[config.mk]
export PLATFORM = asap7
export DESIGN_NAME = decode_hazard_ctrl
export DESIGN_NICKNAME = d
export VERILOG_FILES = /design/src/rtl/decode_hazard_ctrl.sv
export SDC_FILE = /design/constraint.sdc
export NUM_CORES = 1
export LEC_CHECK = 0
export BUFFER_PORTS_ARGS = -buffer_cell BUFx3_ASAP7_75t_R
export CAP_MARGIN = 10
export CORE_MARGIN = 1
export CORE_UTILIZATION = 40
export CORNER = TC
export DETAILED_ROUTE_END_ITERATION = 16
export PLACE_DENSITY = 0.6
export SETUP_SLACK_MARGIN = 2.0
export SLEW_MARGIN = 0
export SYNTH_ARGS = -nofsm -noshare
export SYNTH_HDL_FRONTEND = slang
export SYNTH_SLANG_ARGS = --single-unit
[constraint.sdc]
# times in ps, capacitances in fF
create_clock -name clk -period 770 [get_ports clk]
set_clock_uncertainty 20 [all_clocks]
set_input_delay 77 -clock clk [delete_from_list [all_inputs] [get_ports clk]]
set_output_delay 77 -clock clk [all_outputs]
set_load 2 [all_outputs]
[src/rtl/decode_hazard_ctrl.sv]
// ============================================================================
// Module  : decode_hazard_ctrl
// Brief   : Decode-stage interlock/forwarding controller with a shadow pipeline
//           of in-flight destinations, load-use stall and stall-cycle counter.
// Revision: 1.0
// ============================================================================
`default_nettype none

module decode_hazard_ctrl #(
  parameter int POST_DEC_LD = 3,
  parameter int RADDR_W     = 5,
  parameter int RIP_ADDR    = 16,
  parameter int LOAD_READY  = 2,
  parameter int FLUSH_N     = 1
) (
  input  logic                   clk,
  input  logic                   rstn,
  input  logic                   dec_valid,
  input  logic [RADDR_W-1:0]     dec_d,
  input  logic [RADDR_W-1:0]     dec_s,
  input  logic [RADDR_W-1:0]     dec_t,
  input  logic                   dec_use_d,
  input  logic                   dec_use_s,
  input  logic                   dec_use_t,
  input  logic                   dec_we,
  input  logic [RADDR_W-1:0]     dec_wreg,
  input  logic                   dec_is_load,
  input  logic                   ext_stall,
  input  logic                   flush,
  output logic                   stall_dec,
  output logic [POST_DEC_LD-1:0] fwd_d,
  output logic [POST_DEC_LD-1:0] fwd_s,
  output logic [POST_DEC_LD-1:0] fwd_t,
  output logic [31:0]            stall_cnt
);

  localparam int N = POST_DEC_LD;
  localparam logic [RADDR_W-1:0] RIP_IDX = RADDR_W'(RIP_ADDR);

  function automatic logic [N-1:0] build_ready_mask();
    logic [N-1:0] m;
    for (int i = 0; i < N; i++) m[i] = (i < LOAD_READY);
    return m;
  endfunction

  // Entries below LOAD_READY hold a load whose data is not yet available.
  localparam logic [N-1:0] READY_MASK = build_ready_mask();

  logic [N-1:0]         v_q, v_d;
  logic [N-1:0]         ld_q, ld_d;
  logic [RADDR_W-1:0]   wreg_q [N];
  logic [RADDR_W-1:0]   wreg_d [N];
  logic [31:0]          stall_cnt_q, stall_cnt_d;

  logic [RADDR_W-1:0]   op_idx [3];
  logic [2:0]           op_use;
  logic [N-1:0]         fwd_arr [3];
  logic                 hazard;
  logic                 issue;

  always_comb begin : p_match
    logic [N-1:0] match;
    logic [N-1:0] sel;
    logic         op_hz;
    op_idx[0] = dec_d;
    op_idx[1] = dec_s;
    op_idx[2] = dec_t;
    op_use    = {dec_use_t, dec_use_s, dec_use_d};
    hazard    = 1'b0;
    for (int x = 0; x < 3; x++) begin
      match = '0;
      for (int i = 0; i < N; i++) begin
        match[i] = op_use[x] & dec_valid & v_q[i] &
                   (wreg_q[i] == op_idx[x]) & (op_idx[x] != RIP_IDX);
      end
      // Isolate the lowest set bit: the youngest producer wins.
      sel        = match & (~match + {{(N-1){1'b0}}, 1'b1});
      op_hz      = |(sel & ld_q & READY_MASK);
      hazard     = hazard | op_hz;
      fwd_arr[x] = op_hz ? '0 : sel;
    end
  end

  assign stall_dec = rstn & (hazard | ext_stall);
  assign fwd_d     = rstn ? fwd_arr[0] : '0;
  assign fwd_s     = rstn ? fwd_arr[1] : '0;
  assign fwd_t     = rstn ? fwd_arr[2] : '0;
  assign stall_cnt = stall_cnt_q;
  assign issue     = dec_valid & ~stall_dec & ~flush;

  always_comb begin : p_next
    v_d  = v_q;
    ld_d = ld_q;
    for (int i = 0; i < N; i++) wreg_d[i] = wreg_q[i];
    if (!ext_stall) begin
      for (int i = 1; i < N; i++) begin
        v_d[i]    = v_q[i-1];
        ld_d[i]   = ld_q[i-1];
        wreg_d[i] = wreg_q[i-1];
      end
      // Non-writing instructions enter as bubbles so they never match.
      v_d[0]    = issue & dec_we;
      ld_d[0]   = issue & dec_we & dec_is_load;
      wreg_d[0] = dec_wreg;
    end
    if (flush) begin
      for (int i = 0; i < N; i++) begin
        if (i < FLUSH_N) v_d[i] = 1'b0;
      end
    end
    stall_cnt_d = stall_cnt_q;
    if (hazard && !ext_stall && !flush && (stall_cnt_q != 32'hFFFF_FFFF)) begin
      stall_cnt_d = stall_cnt_q + 32'd1;
    end
  end

  always_ff @(posedge clk or negedge rstn) begin
    if (!rstn) begin
      v_q         <= '0;
      ld_q        <= '0;
      stall_cnt_q <= '0;
      for (int i = 0; i < N; i++) wreg_q[i] <= '0;
    end else begin
      v_q         <= v_d;
      ld_q        <= ld_d;
      stall_cnt_q <= stall_cnt_d;
      for (int i = 0; i < N; i++) wreg_q[i] <= wreg_d[i];
    end
  end

endmodule

`default_nettype wire

# Word-level counts from Yosys, hierarchy flattened
# Index checks and enable logic that the tools add are counted.
[classes] n_addsub=4 eq_ne=14 muxes=8 bitwise=49 reduce_logical=8
[op_table] operator="5-bit == test" n=9
[op_table] operator="1-bit bitwise AND" n=35
[op_table] operator="32-bit by 1-bit adder with 32-bit output, second input constant" n=1
[op_table] operator="32-bit inequality test, second input constant" n=1
[op_table] operator="3-bit 2-to-1 mux" n=6
[op_table] operator="5-bit inequality test, second input constant" n=3
[op_table] operator="3-bit by 1-bit adder with 3-bit output, second input constant" n=3
[op_table] operator="3-bit bitwise AND" n=3
[op_table] operator="3-bit inverter" n=3
[op_table] operator="2-bit bitwise AND" n=3
[op_table] operator="2-bit OR reduction" n=3
[op_table] operator="1-bit logical AND" n=3
[op_table] operator="1-bit OR" n=3
[op_table] operator="1-bit zero test" n=2
[op_table] operator="1-bit 2-to-1 mux" n=2
[op_table] operator="2-bit by 1-bit inequality test with 1-bit output, second input constant" n=1
[op_table] operator="1-bit inverter" n=2
[word_totals] reg_bits=52 in_bits=30 out_inout_bits=42 elab_cells=90

# Depth between registers and ports, before layout
# Gate-level depths: netlist (run 1).
[logic_depth] depth_word=19 depth_mapped=9 mapped_depth_nobuf=7

# Least setup slack after synthesis (run 1)
# Ideal clock, no wire load.
[synth_timing] kind="register -> register" from="register wreg_q[6] (netlist bit)" to="register stall_cnt_q[4] (netlist: stall_cnt[4])" setup_ps=28.6 t_arrival_ps=329.5 required_ps=721.4 path_slack_ps=391.9 stages_incl_launch_ff=9 path_buffers=1 synth_period_minus_slack_ps=378.1 cell_sequence="DFFASRHQNx1 > XNOR2x2 > OR4x1 > OR3x1 > OAI21x1 > AO222x2 > BUFx6f > AND4x1 > XNOR2x1"
[synth_via] elab_chain_cells=13 elab_cells_between_ends=29 cone_classes="add/sub: 3; eq/ne: 3; bitwise: 17; reduce/logical: 6"
[synth_lines] element="from (decl)" line="51" source="logic [RADDR_W-1:0] wreg_q [N];"
[synth_lines] element="5-bit == test" line="74" source="(wreg_q[i] == op_idx[x]) & (op_idx[x] != RIP_IDX);"
[synth_lines] element="1-bit bitwise AND" line="73" source="match[i] = op_use[x] & dec_valid & v_q[i] &"
[synth_lines] element="1-bit bitwise AND" line="74"
[synth_lines] element="3-bit inverter" line="77" source="sel = match & (~match + {{(N-1){1'b0}}, 1'b1});"
[synth_lines] element="3-bit by 1-bit adder with 3-bit output" line="77"
[synth_lines] element="3-bit bitwise AND" line="77"
[synth_lines] element="2-bit bitwise AND" line="78" source="op_hz = |(sel & ld_q & READY_MASK);"
[synth_lines] element="2-bit OR reduction" line="78"
[synth_lines] element="1-bit OR" line="79" source="hazard = hazard | op_hz;"
[synth_lines] element="1-bit OR *" line="79"
[synth_lines] element="1-bit logical AND * (3 in a row)" line="112" source="if (hazard && !ext_stall && !flush && (stall_cnt_q != 32'hFFFF_FFFF)) begin"
[synth_lines] element="to (signal assigned)" line="126" source="stall_cnt_q <= stall_cnt_d;"
[synth_lines] element="to (decl)" line="53" source="logic [31:0] stall_cnt_q, stall_cnt_d;"
# Every way passes the cells marked *; elsewhere a longest branch is shown, timed or not.
# A chain may end at the register's enable or synchronous reset.

# Worst setup path after layout (run 1)
[layout_timing] from="register wreg_q[12] (netlist bit)" to="output port stall_dec"
[layout_via] elab_chain_cells=12 elab_cells_between_ends=28 cone_classes="add/sub: 3; eq/ne: 3; bitwise: 19; reduce/logical: 3"
[layout_lines] element="5-bit == test" line="74"
[layout_lines] element="1-bit bitwise AND" line="73"
[layout_lines] element="1-bit bitwise AND" line="74"
[layout_lines] element="3-bit inverter" line="77"
[layout_lines] element="3-bit by 1-bit adder with 3-bit output" line="77"
[layout_lines] element="3-bit bitwise AND" line="77"
[layout_lines] element="2-bit bitwise AND" line="78"
[layout_lines] element="2-bit OR reduction" line="78"
[layout_lines] element="1-bit OR" line="79"
[layout_lines] element="1-bit OR *" line="79"
[layout_lines] element="1-bit OR *" line="84" source="assign stall_dec = rstn & (hazard | ext_stall);"
[layout_lines] element="1-bit bitwise AND *" line="84"
[layout_lines] element="to (decl)" line="30" source="output logic stall_dec,"
# Marked as above.

==> results of run 1 <==
[path summary, 6_finish.rpt]
kind,to
min in group clk,wreg_q[12]
max in group asynchronous,v_q[0]
setup reg to reg,stall_cnt[27]
setup / recovery,stall_dec
hold reg to reg,stall_cnt[24]
hold / removal,stall_cnt[9]
[final cells by class]
cell class                 count  area (µm²)
clock buffer                   7       0.889
clock inverter                 1       0.117
fill                         668        63.3
inverter                      52        2.27
multi-input combinational    242        28.2
sequential                    52        19.7
tap                           82        2.39
tie                           52        2.27
timing repair buffer          73        6.37
[layer usage]
metal  global-route usage  vias to the layer above  part of all wire  wire [µm]
M7                      0                        -                 0          0
M1                      -                     1367                 -          -
M5                 0.0254                        0             0.044         48
M6                      0                        0                 0          0
M4                 0.0230                       57             0.065         72
M2                  0.181                     2090              0.41        450
M3                  0.146                      184              0.48        528
[power by group through the flow]
stage                     sequential (µW)  clock [µW]  combinational, µW
final                                72.6        49.6               37.7
after global routing                 72.9        52.7               39.5
after CTS                            72.5        50.7               37.7
after detailed placement             74.6           0               37.5
after global placement               74.6           0               37.3
after floorplan                      71.7           0               30.9
[synthesized netlist by cell type, types with 2 or more instances]
| cell type | n |
|---|---|
| AO21x1_ASAP7_75t_R | 10 |
| OR2x2_ASAP7_75t_R | 3 |
| BUFx4f_ASAP7_75t_R | 2 |
| NOR3x1_ASAP7_75t_R | 2 |
| NAND3x1_ASAP7_75t_R | 2 |
| OR3x1_ASAP7_75t_R | 7 |
| INVx1_ASAP7_75t_R | 52 |
| DFFASRHQNx1_ASAP7_75t_R | 52 |
| OA211x2_ASAP7_75t_R | 2 |
| BUFx6f_ASAP7_75t_R | 5 |
| NAND2x1_ASAP7_75t_R | 19 |
| BUFx2_ASAP7_75t_R | 5 |
| AND2x2_ASAP7_75t_R | 23 |
| AND3x1_ASAP7_75t_R | 21 |
| AND4x1_ASAP7_75t_R | 20 |
| OAI21x1_ASAP7_75t_R | 3 |
| AOI21x1_ASAP7_75t_R | 13 |
| OR5x1_ASAP7_75t_R | 9 |
| XNOR2x1_ASAP7_75t_R | 20 |
| AND3x2_ASAP7_75t_R | 3 |
| AND5x1_ASAP7_75t_R | 9 |
| XNOR2x2_ASAP7_75t_R | 6 |
| AO32x1_ASAP7_75t_R | 3 |
| XOR2x2_ASAP7_75t_R | 28 |
| OA22x2_ASAP7_75t_R | 2 |
| NOR2x1_ASAP7_75t_R | 14 |
| BUFx3_ASAP7_75t_R | 2 |
| OA21x2_ASAP7_75t_R | 13 |
[what timing repair did]
item,4_1_cts,5_1_grt
gates resized for setup,0,0
hold endpoints to repair,17,0
hold buffers,1,0
[cell families (layout without fill, tap and decap cells)]
group                     count (synthesis)  after routing  share of synthesized area
AOI/OAI and AO/OA                        51             51                      0.110
xor gates and xnor gates                 55             55                      0.177
buffers and inverters                    66            133                     0.0730
DFF                                      52             52                      0.381
other                                     1             52                   0.000846
and+or+nand+nor                         136            136                      0.258
[state kept, by name, indices dropped and copies added (netlist names)]
| register | flops |
|---|---|
| stall_cnt | 32 |
| wreg_q | 15 |
| ld_q | 2 |
| v_q | 3 |
[through the flow]
step	worst slack, ps	power (µW)	hold WS (ps)	cells
6_report	291	160	6.19	561
5_1_grt	277	165	3.82	561
4_1_cts	289	161	6.22	561
3_5_place_dp	325	112	38.6	552
3_3_place_gp	326	112	37.9	552
2_1_floorplan	392	103	35.8	412
==> qor.json, run 1 <==
{
  "status": "complete, no violations",
  "unrepaired_setup_endpoints_after_global_routing": "false",
  "cell_leakage_power_uw": 0.0510,
  "hold_path_class": "input pin to asynchronous set/reset pin",
  "startpoint": "wreg_q[12]",
  "placement_rows": 41,
  "ff2ff_path_depth": 7,
  "period_share": 0.623,
  "grt_use_total": 0.0761,
  "antenna_cells_inserted": 0,
  "cts.reportedPaths.clkPinSlew_ps": 30,
  "fp.dieArea_um2": 179,
  "fp.dieW_um": 13.4,
  "rr_startpoint": "wreg_q[12]",
  "grt_max_degree": 44,
  "yosys_register_bits": 52,
  "maxCapViolations": 0,
  "async_reset_ff_frac": 1.00,
  "io_buffer_count": 71,
  "final_net_count": 508,
  "clk_root_buffer_cell": "BUFx4_ASAP7_75t_R",
  "cts-buffers-inserted": 5,
  "route.antenna.remaining_nets": 0,
  "critical_path.cell_chain": "XOR2x2, AND4x1, NAND2x1, AO32x1, AO21x1, OR3x1, AND2x2, BUFx3",
  "synth-warning-count": 1,
  "layout.cells.most_common_list": "BUFx3_ASAP7_75t_R, INVx1_ASAP7_75t_R, DFFASRHQNx1_ASAP7_75t_R, TIEHIx1_ASAP7_75t_R, XOR2x2_ASAP7_75t_R",
  "crit_required_ps": 673,
  "routed_wirelength_um": 1100,
  "grt_first_pass_wirelength_um": 1740,
  "initial_core_util": 0.412,
  "reg2reg_slack_ps": 323,
  "cts.sink_count": 52,
  "fp.coreArea_um2": 126,
  "max_freq_ghz": 2.09,
  "most_common_cell_after_layout_fill_and_taps_aside": "BUFx3_ASAP7_75t_R",
  "hpwl_after_detailed_placement_um": 864,
  "cp-end-kind": "output pin",
  "timing.final.hold_violations": 0,
  "clk_latency_ps": 61,
  "htreeDepth": 2,
  "critical_path.startpoint_type": "flop",
  "slew_violations": 0,
  "psw_uw": 50.5,
  "switching_share": 0.316,
  "synth-seq-area-share": 0.381,
  "ioPinCount": 72,
  "critical_path_arrival_ps": 382,
  "clock_tree.buffer_depth": 2,
  "synth_top_area_cell": "DFFASRHQNx1_ASAP7_75t_R",
  "synth_cells": 361,
  "setup_viol": 0,
  "critical_path_cell_count": 8,
  "detail_route.vias_per_cell": 6.59,
  "crit_family": "simple AND/OR/NAND/NOR gates",
  "final_layout_size_suffix_gt1_frac": 0.344,
  "critical_path_buf_inv_count": 1,
  "placed_instance_area_um2": 61.1,
  "synth_cell_types": 39,
  "chipHeight_um": 13.4,
  "route.detailed.drc": 0,
  "synth.top_cells.by_area": "DFFASRHQNx1_ASAP7_75t_R, XOR2x2_ASAP7_75t_R, XNOR2x1_ASAP7_75t_R",
  "timing.setup.tns_ps": 0,
  "drtIter0Drc": 74,
  "cts_tree": "done",
  "final_core_density": 0.495,
  "p_int_uw": 109,
  "cpPeakStageDelay_ps": 88,
  "grt_residual_overflow": 0,
  "ys_dominant_reg_cell": "DFFASRHQNx1_ASAP7_75t_R",
  "drt-pass1-iter-count": 3,
  "syn_to_final_growth_pct": 20.3,
  "vias": 3698,
  "class_of_the_most_critical_setup_path": "flop to output pin",
  "power.share.combinational": 0.236,
  "period_minus_slack_ps": 479,
  "timing.critical_path.fanout_max": 5,
  "yosys.area.top_type_share": 0.381,
  "clock_group_share_of_total_power": 0.310,
  "cellPowerDensity_nw_per_um2": 2570,
  "mappedNetlistArea_um2": 51.7,
  "gp_routability_congestion": 0.558,
  "power.share.sequential": 0.454,
  "timing_worst_slew_pin_value_ps": 143,
  "vias_in_the_first_global_route": 3372,
  "avgSynthCellArea_um2": 0.143,
  "route.detailed.wl_per_inst_um": 1.96,
  "post-cts-setup-buffers": 0,
  "layout.cell_area.non_filler_um2": 62.2,
  "crit_path_top_delay_cell": "DFFASRHQNx1_ASAP7_75t_R",
  "peakVddDrop_uv": 954,
  "worst_slew_margin": 0.554
}
No activity file was read; power rests on OpenSTA's default activity.
==> run 2, diff against run 1 <==
- clock period: 770 -> 455 ps (I/O delays scaled with it)
==> run 2 against run 1 <==
Non-clock buffer count increased by 23; final area increased by 3.2%; utilization increased by 1.6 points; count of clock-buffer cells in the layout decreased by 1; sequential power increased by 68%; via count increased by 3.6%; power increased by 68%; largest cell class unchanged; wire length about the same; critical path type unchanged; highest routed layer unchanged.
==> qor.json, run 2 (synthesis results as in run 1) <==
{
  "status": "complete, no violations",
  "critical_path.cell_chain": "XOR2x2, AND4x1, NAND2x1, AO32x1, AO21x1, OR3x1, AND2x2, BUFx3",
  "num-fill-cells": {"value": 685, "change": "+2.5%"},
  "rr_startpoint": "wreg_q[8]",
  "cpPeakStageDelay": {"value": 84, "unit": "ps", "change": "-4 ps"},
  "cp-end-kind": "output pin",
  "route.antenna.remaining_nets": {"value": 0, "change": "unchanged"},
  "timing_worst_slew_pin_value": {"value": 145, "unit": "ps", "change": "+2.63 ps"},
  "vias": {"value": 3832, "change": "+3.6%"},
  "final_net_count": {"value": 531, "change": "+4.5%"},
  "route.detailed.wl_per_inst": {"value": 1.89, "unit": "µm", "change": "-3.9%"},
  "critical_path_arrival": {"value": 376, "unit": "ps", "change": "-7 ps"},
  "setup_viol": {"value": 0, "change": "unchanged"},
  "cts.reportedPaths.clkPinSlew": {"value": 30, "unit": "ps", "change": "about the same"},
  "period_share": 0.970,
  "timing.critical_path.to": "stall_dec",
  "startpoint": "wreg_q[12]",
  "reg2reg_slack": {"value": 41, "unit": "ps", "change": "-281 ps"},
  "grt_max_degree": {"value": 50, "change": "+14%"},
  "grt_residual_overflow": {"value": 0, "change": "unchanged"},
  "critical_path.startpoint_type": "flop",
  "clock_tree.buffer_depth": {"value": 2, "change": "unchanged"},
  "dpl.cell_count": {"value": 558, "change": "+1.1%"},
  "ioPinCount": {"value": 72, "change": "unchanged"},
  "clk_root_buffer_cell": "BUFx4_ASAP7_75t_R",
  "flip_flop_count_of_the_largest_register_after_layout": {"value": 32, "change": "unchanged"},
  "fp.dieW": {"value": 13.4, "unit": "µm", "change": "unchanged"},
  "grt_use_m4": {"value": 0.0218, "change": "-0.00111"},
  "global_route.usage.m3": {"value": 0.149, "change": "+0.00327"},
  "vias_in_the_first_global_route": {"value": 3600, "change": "+6.8%"},
  "cts-buffers-inserted": {"value": 5, "change": "unchanged"},
  "placement_rows": {"value": 41, "change": "unchanged"},
  "slew_violations": {"value": 0, "change": "unchanged"},
  "grt_use_total": {"value": 0.0773, "change": "+0.00126"},
  "most_common_cell_after_layout_fill_and_taps_aside": "BUFx3_ASAP7_75t_R",
  "maxCapViolations": {"value": 0, "change": "unchanged"},
  "hold_path_class": "input pin to flop",
  "fp.coreArea": {"value": 126, "unit": "µm²", "change": "unchanged"},
  "detail_route.vias_per_cell": {"value": 6.56, "change": "-0.46%"},
  "route.detailed.drc": {"value": 0, "change": "unchanged"},
  "fp.dieArea": {"value": 179, "unit": "µm²", "change": "unchanged"},
  "peakVddDrop": {"value": 1430, "unit": "µV", "change": "+50%"},
  "worst_slew_margin": {"value": 0.546, "change": "-0.00823"},
  "gp_routability_congestion": {"value": 0.563, "change": "+1.0%"},
  "routed_wirelength": {"value": 1100, "unit": "µm", "change": "about the same"},
  "crit-reg2reg-capture": "stall_cnt[29]",
  "final_layout_size_suffix_gt1_frac": {"value": 0.375, "change": "+0.0300"},
  "cell_leakage_power": {"value": 0.0536, "unit": "µW", "change": "+5.2%"},
  "crit_path_top_delay_cell": "DFFASRHQNx1_ASAP7_75t_R",
  "period_minus_slack_ps": 441,
  "placed_instance_area": {"value": 61.8, "unit": "µm²", "change": "+1.0%"},
  "timing.final.hold_violations": {"value": 0, "change": "unchanged"},
  "layout.cells.most_common_list": "BUFx3_ASAP7_75t_R, INVx1_ASAP7_75t_R, DFFASRHQNx1_ASAP7_75t_R, TIEHIx1_ASAP7_75t_R, XOR2x2_ASAP7_75t_R",
  "timing.setup.tns": {"value": 0, "unit": "ps", "change": "unchanged"},
  "class_of_the_most_critical_setup_path": "flop to output pin",
  "syn_to_final_growth_pct": 24.2,
  "global_route.peak_usage_layer": "M2",
  "grt_first_pass_wirelength": {"value": 1780, "unit": "µm", "change": "+2.6%"},
  "clk_latency": {"value": 61, "unit": "ps", "change": "about the same"},
  "ff2ff_path_depth": {"value": 8, "change": "+1"},
  "layout.cell_area.non_filler": {"value": 64.2, "unit": "µm²", "change": "+3.2%"},
  "cts_tree": "done",
  "crit_required": {"value": 390, "unit": "ps", "change": "-284 ps"},
  "htreeDepth": {"value": 2, "change": "unchanged"},
  "unrepaired_setup_endpoints_after_global_routing": "false",
  "chipHeight": {"value": 13.4, "unit": "µm", "change": "unchanged"},
  "antenna_cells_inserted": {"value": 0, "change": "unchanged"},
  "groute.layer.m2.usage": {"value": 0.184, "change": "+0.00300"},
  "drt-pass1-iter-count": {"value": 4, "change": "+1"},
  "postCtsResizedCells": {"value": 0, "change": "unchanged"},
  "hpwl_after_detailed_placement": {"value": 873, "unit": "µm", "change": "+1.1%"},
  "io_buffer_count": {"value": 71, "change": "unchanged"},
  "cts.sink_count": {"value": 52, "change": "unchanged"},
  "drtIter0Drc": {"value": 79, "change": "+6.8%"},
  "initial_core_util": {"value": 0.412, "change": "unchanged"},
  "cellPowerDensity": {"value": 4180, "unit": "nW/µm²", "change": "+63%"},
  "timing.critical_path.fanout_max": {"value": 5, "change": "unchanged"},
  "max_freq_ghz": 2.27,
  "post_layout_nonfiller_instances": {"value": 584, "change": "+4.1%"}
}
==> run 2: power breakdown <==
group          internal (µW)  switching [µW]  leakage [µW]  total, µW
clock network           32.3            46.9       0.00116       79.2
logic                   37.6            29.4        0.0429       67.1
registers                111            10.9       0.00951        122
==> run 2: how the worst min path moves through the flow <==
stage / startpoint / to / slack (ps) / depth (start not counted)
after global routing: dec_wreg[2] / wreg_q[12] / 9 / 4
after floorplan: rstn / ld_q[0] / 4 / 0
final: dec_we / v_q[0] / 12 / 4
after global placement: rstn / v_q[0] / 25 / 1
after CTS: dec_we / v_q[0] / 10 / 4
after detailed placement: rstn / v_q[0] / 25 / 1
==> run 2: per-stage QoR <==
stage / hold WS (ps) / util / total power (µW) / worst slack (ps)
3_3_place_gp: 25.2 / 0.492 / 189 / 46.1
3_5_place_dp: 24.8 / 0.492 / 190 / 41.9
6_report: 12.4 / 0.511 / 268 / 13.8
5_1_grt: 9.24 / 0.511 / 278 / 2.30
4_1_cts: 10.2 / 0.511 / 270 / 13.0
2_1_floorplan: 4.34 / - / 174 / 76.9
==> run 2: repair_timing <==
| action | 4_1_cts | 5_1_grt |
|---|---|---|
| setup buffers | 0 | 0 |
| hold buffers | 18 | 0 |
| hold endpoints to repair | 10 | 0 |
| setup endpoints to repair | 0 | 0 |
==> run 2: cell type report <==
cell class	instances	area (µm²)	share of cell area
Multi-Input combinational cell	242	28.2	0.439
Sequential cell	52	19.7	0.307
Timing Repair Buffer	96	8.25	0.129
Tap cell	82	2.39	0.0372
Inverter	52	2.27	0.0354
Tie cell	52	2.27	0.0354
Clock buffer	6	0.714	0.0111
Clock inverter	2	0.423	0.00658
==> run 2: worst max-delay path, delay by kind of cell (launching register included) <==
family	cells	cell delay, ps
AOI/OAI and AO/OA	2	63
xor gates and xnor gates	1	43
buffers and inverters	1	19
DFF	1	84
and+or+nand+nor	4	106
==> run 2: layer usage <==
| layer | share of wire | wire, µm | up-vias |
|---|---|---|---|
| M1 | - | - | 1417 |
| M2 | 0.41 | 453 | 2146 |
| M3 | 0.47 | 517 | 211 |
| M4 | 0.071 | 78 | 58 |
| M5 | 0.047 | 52 | 0 |
| M6 | 0 | 0 | 0 |
| M7 | 0 | 0 | - |
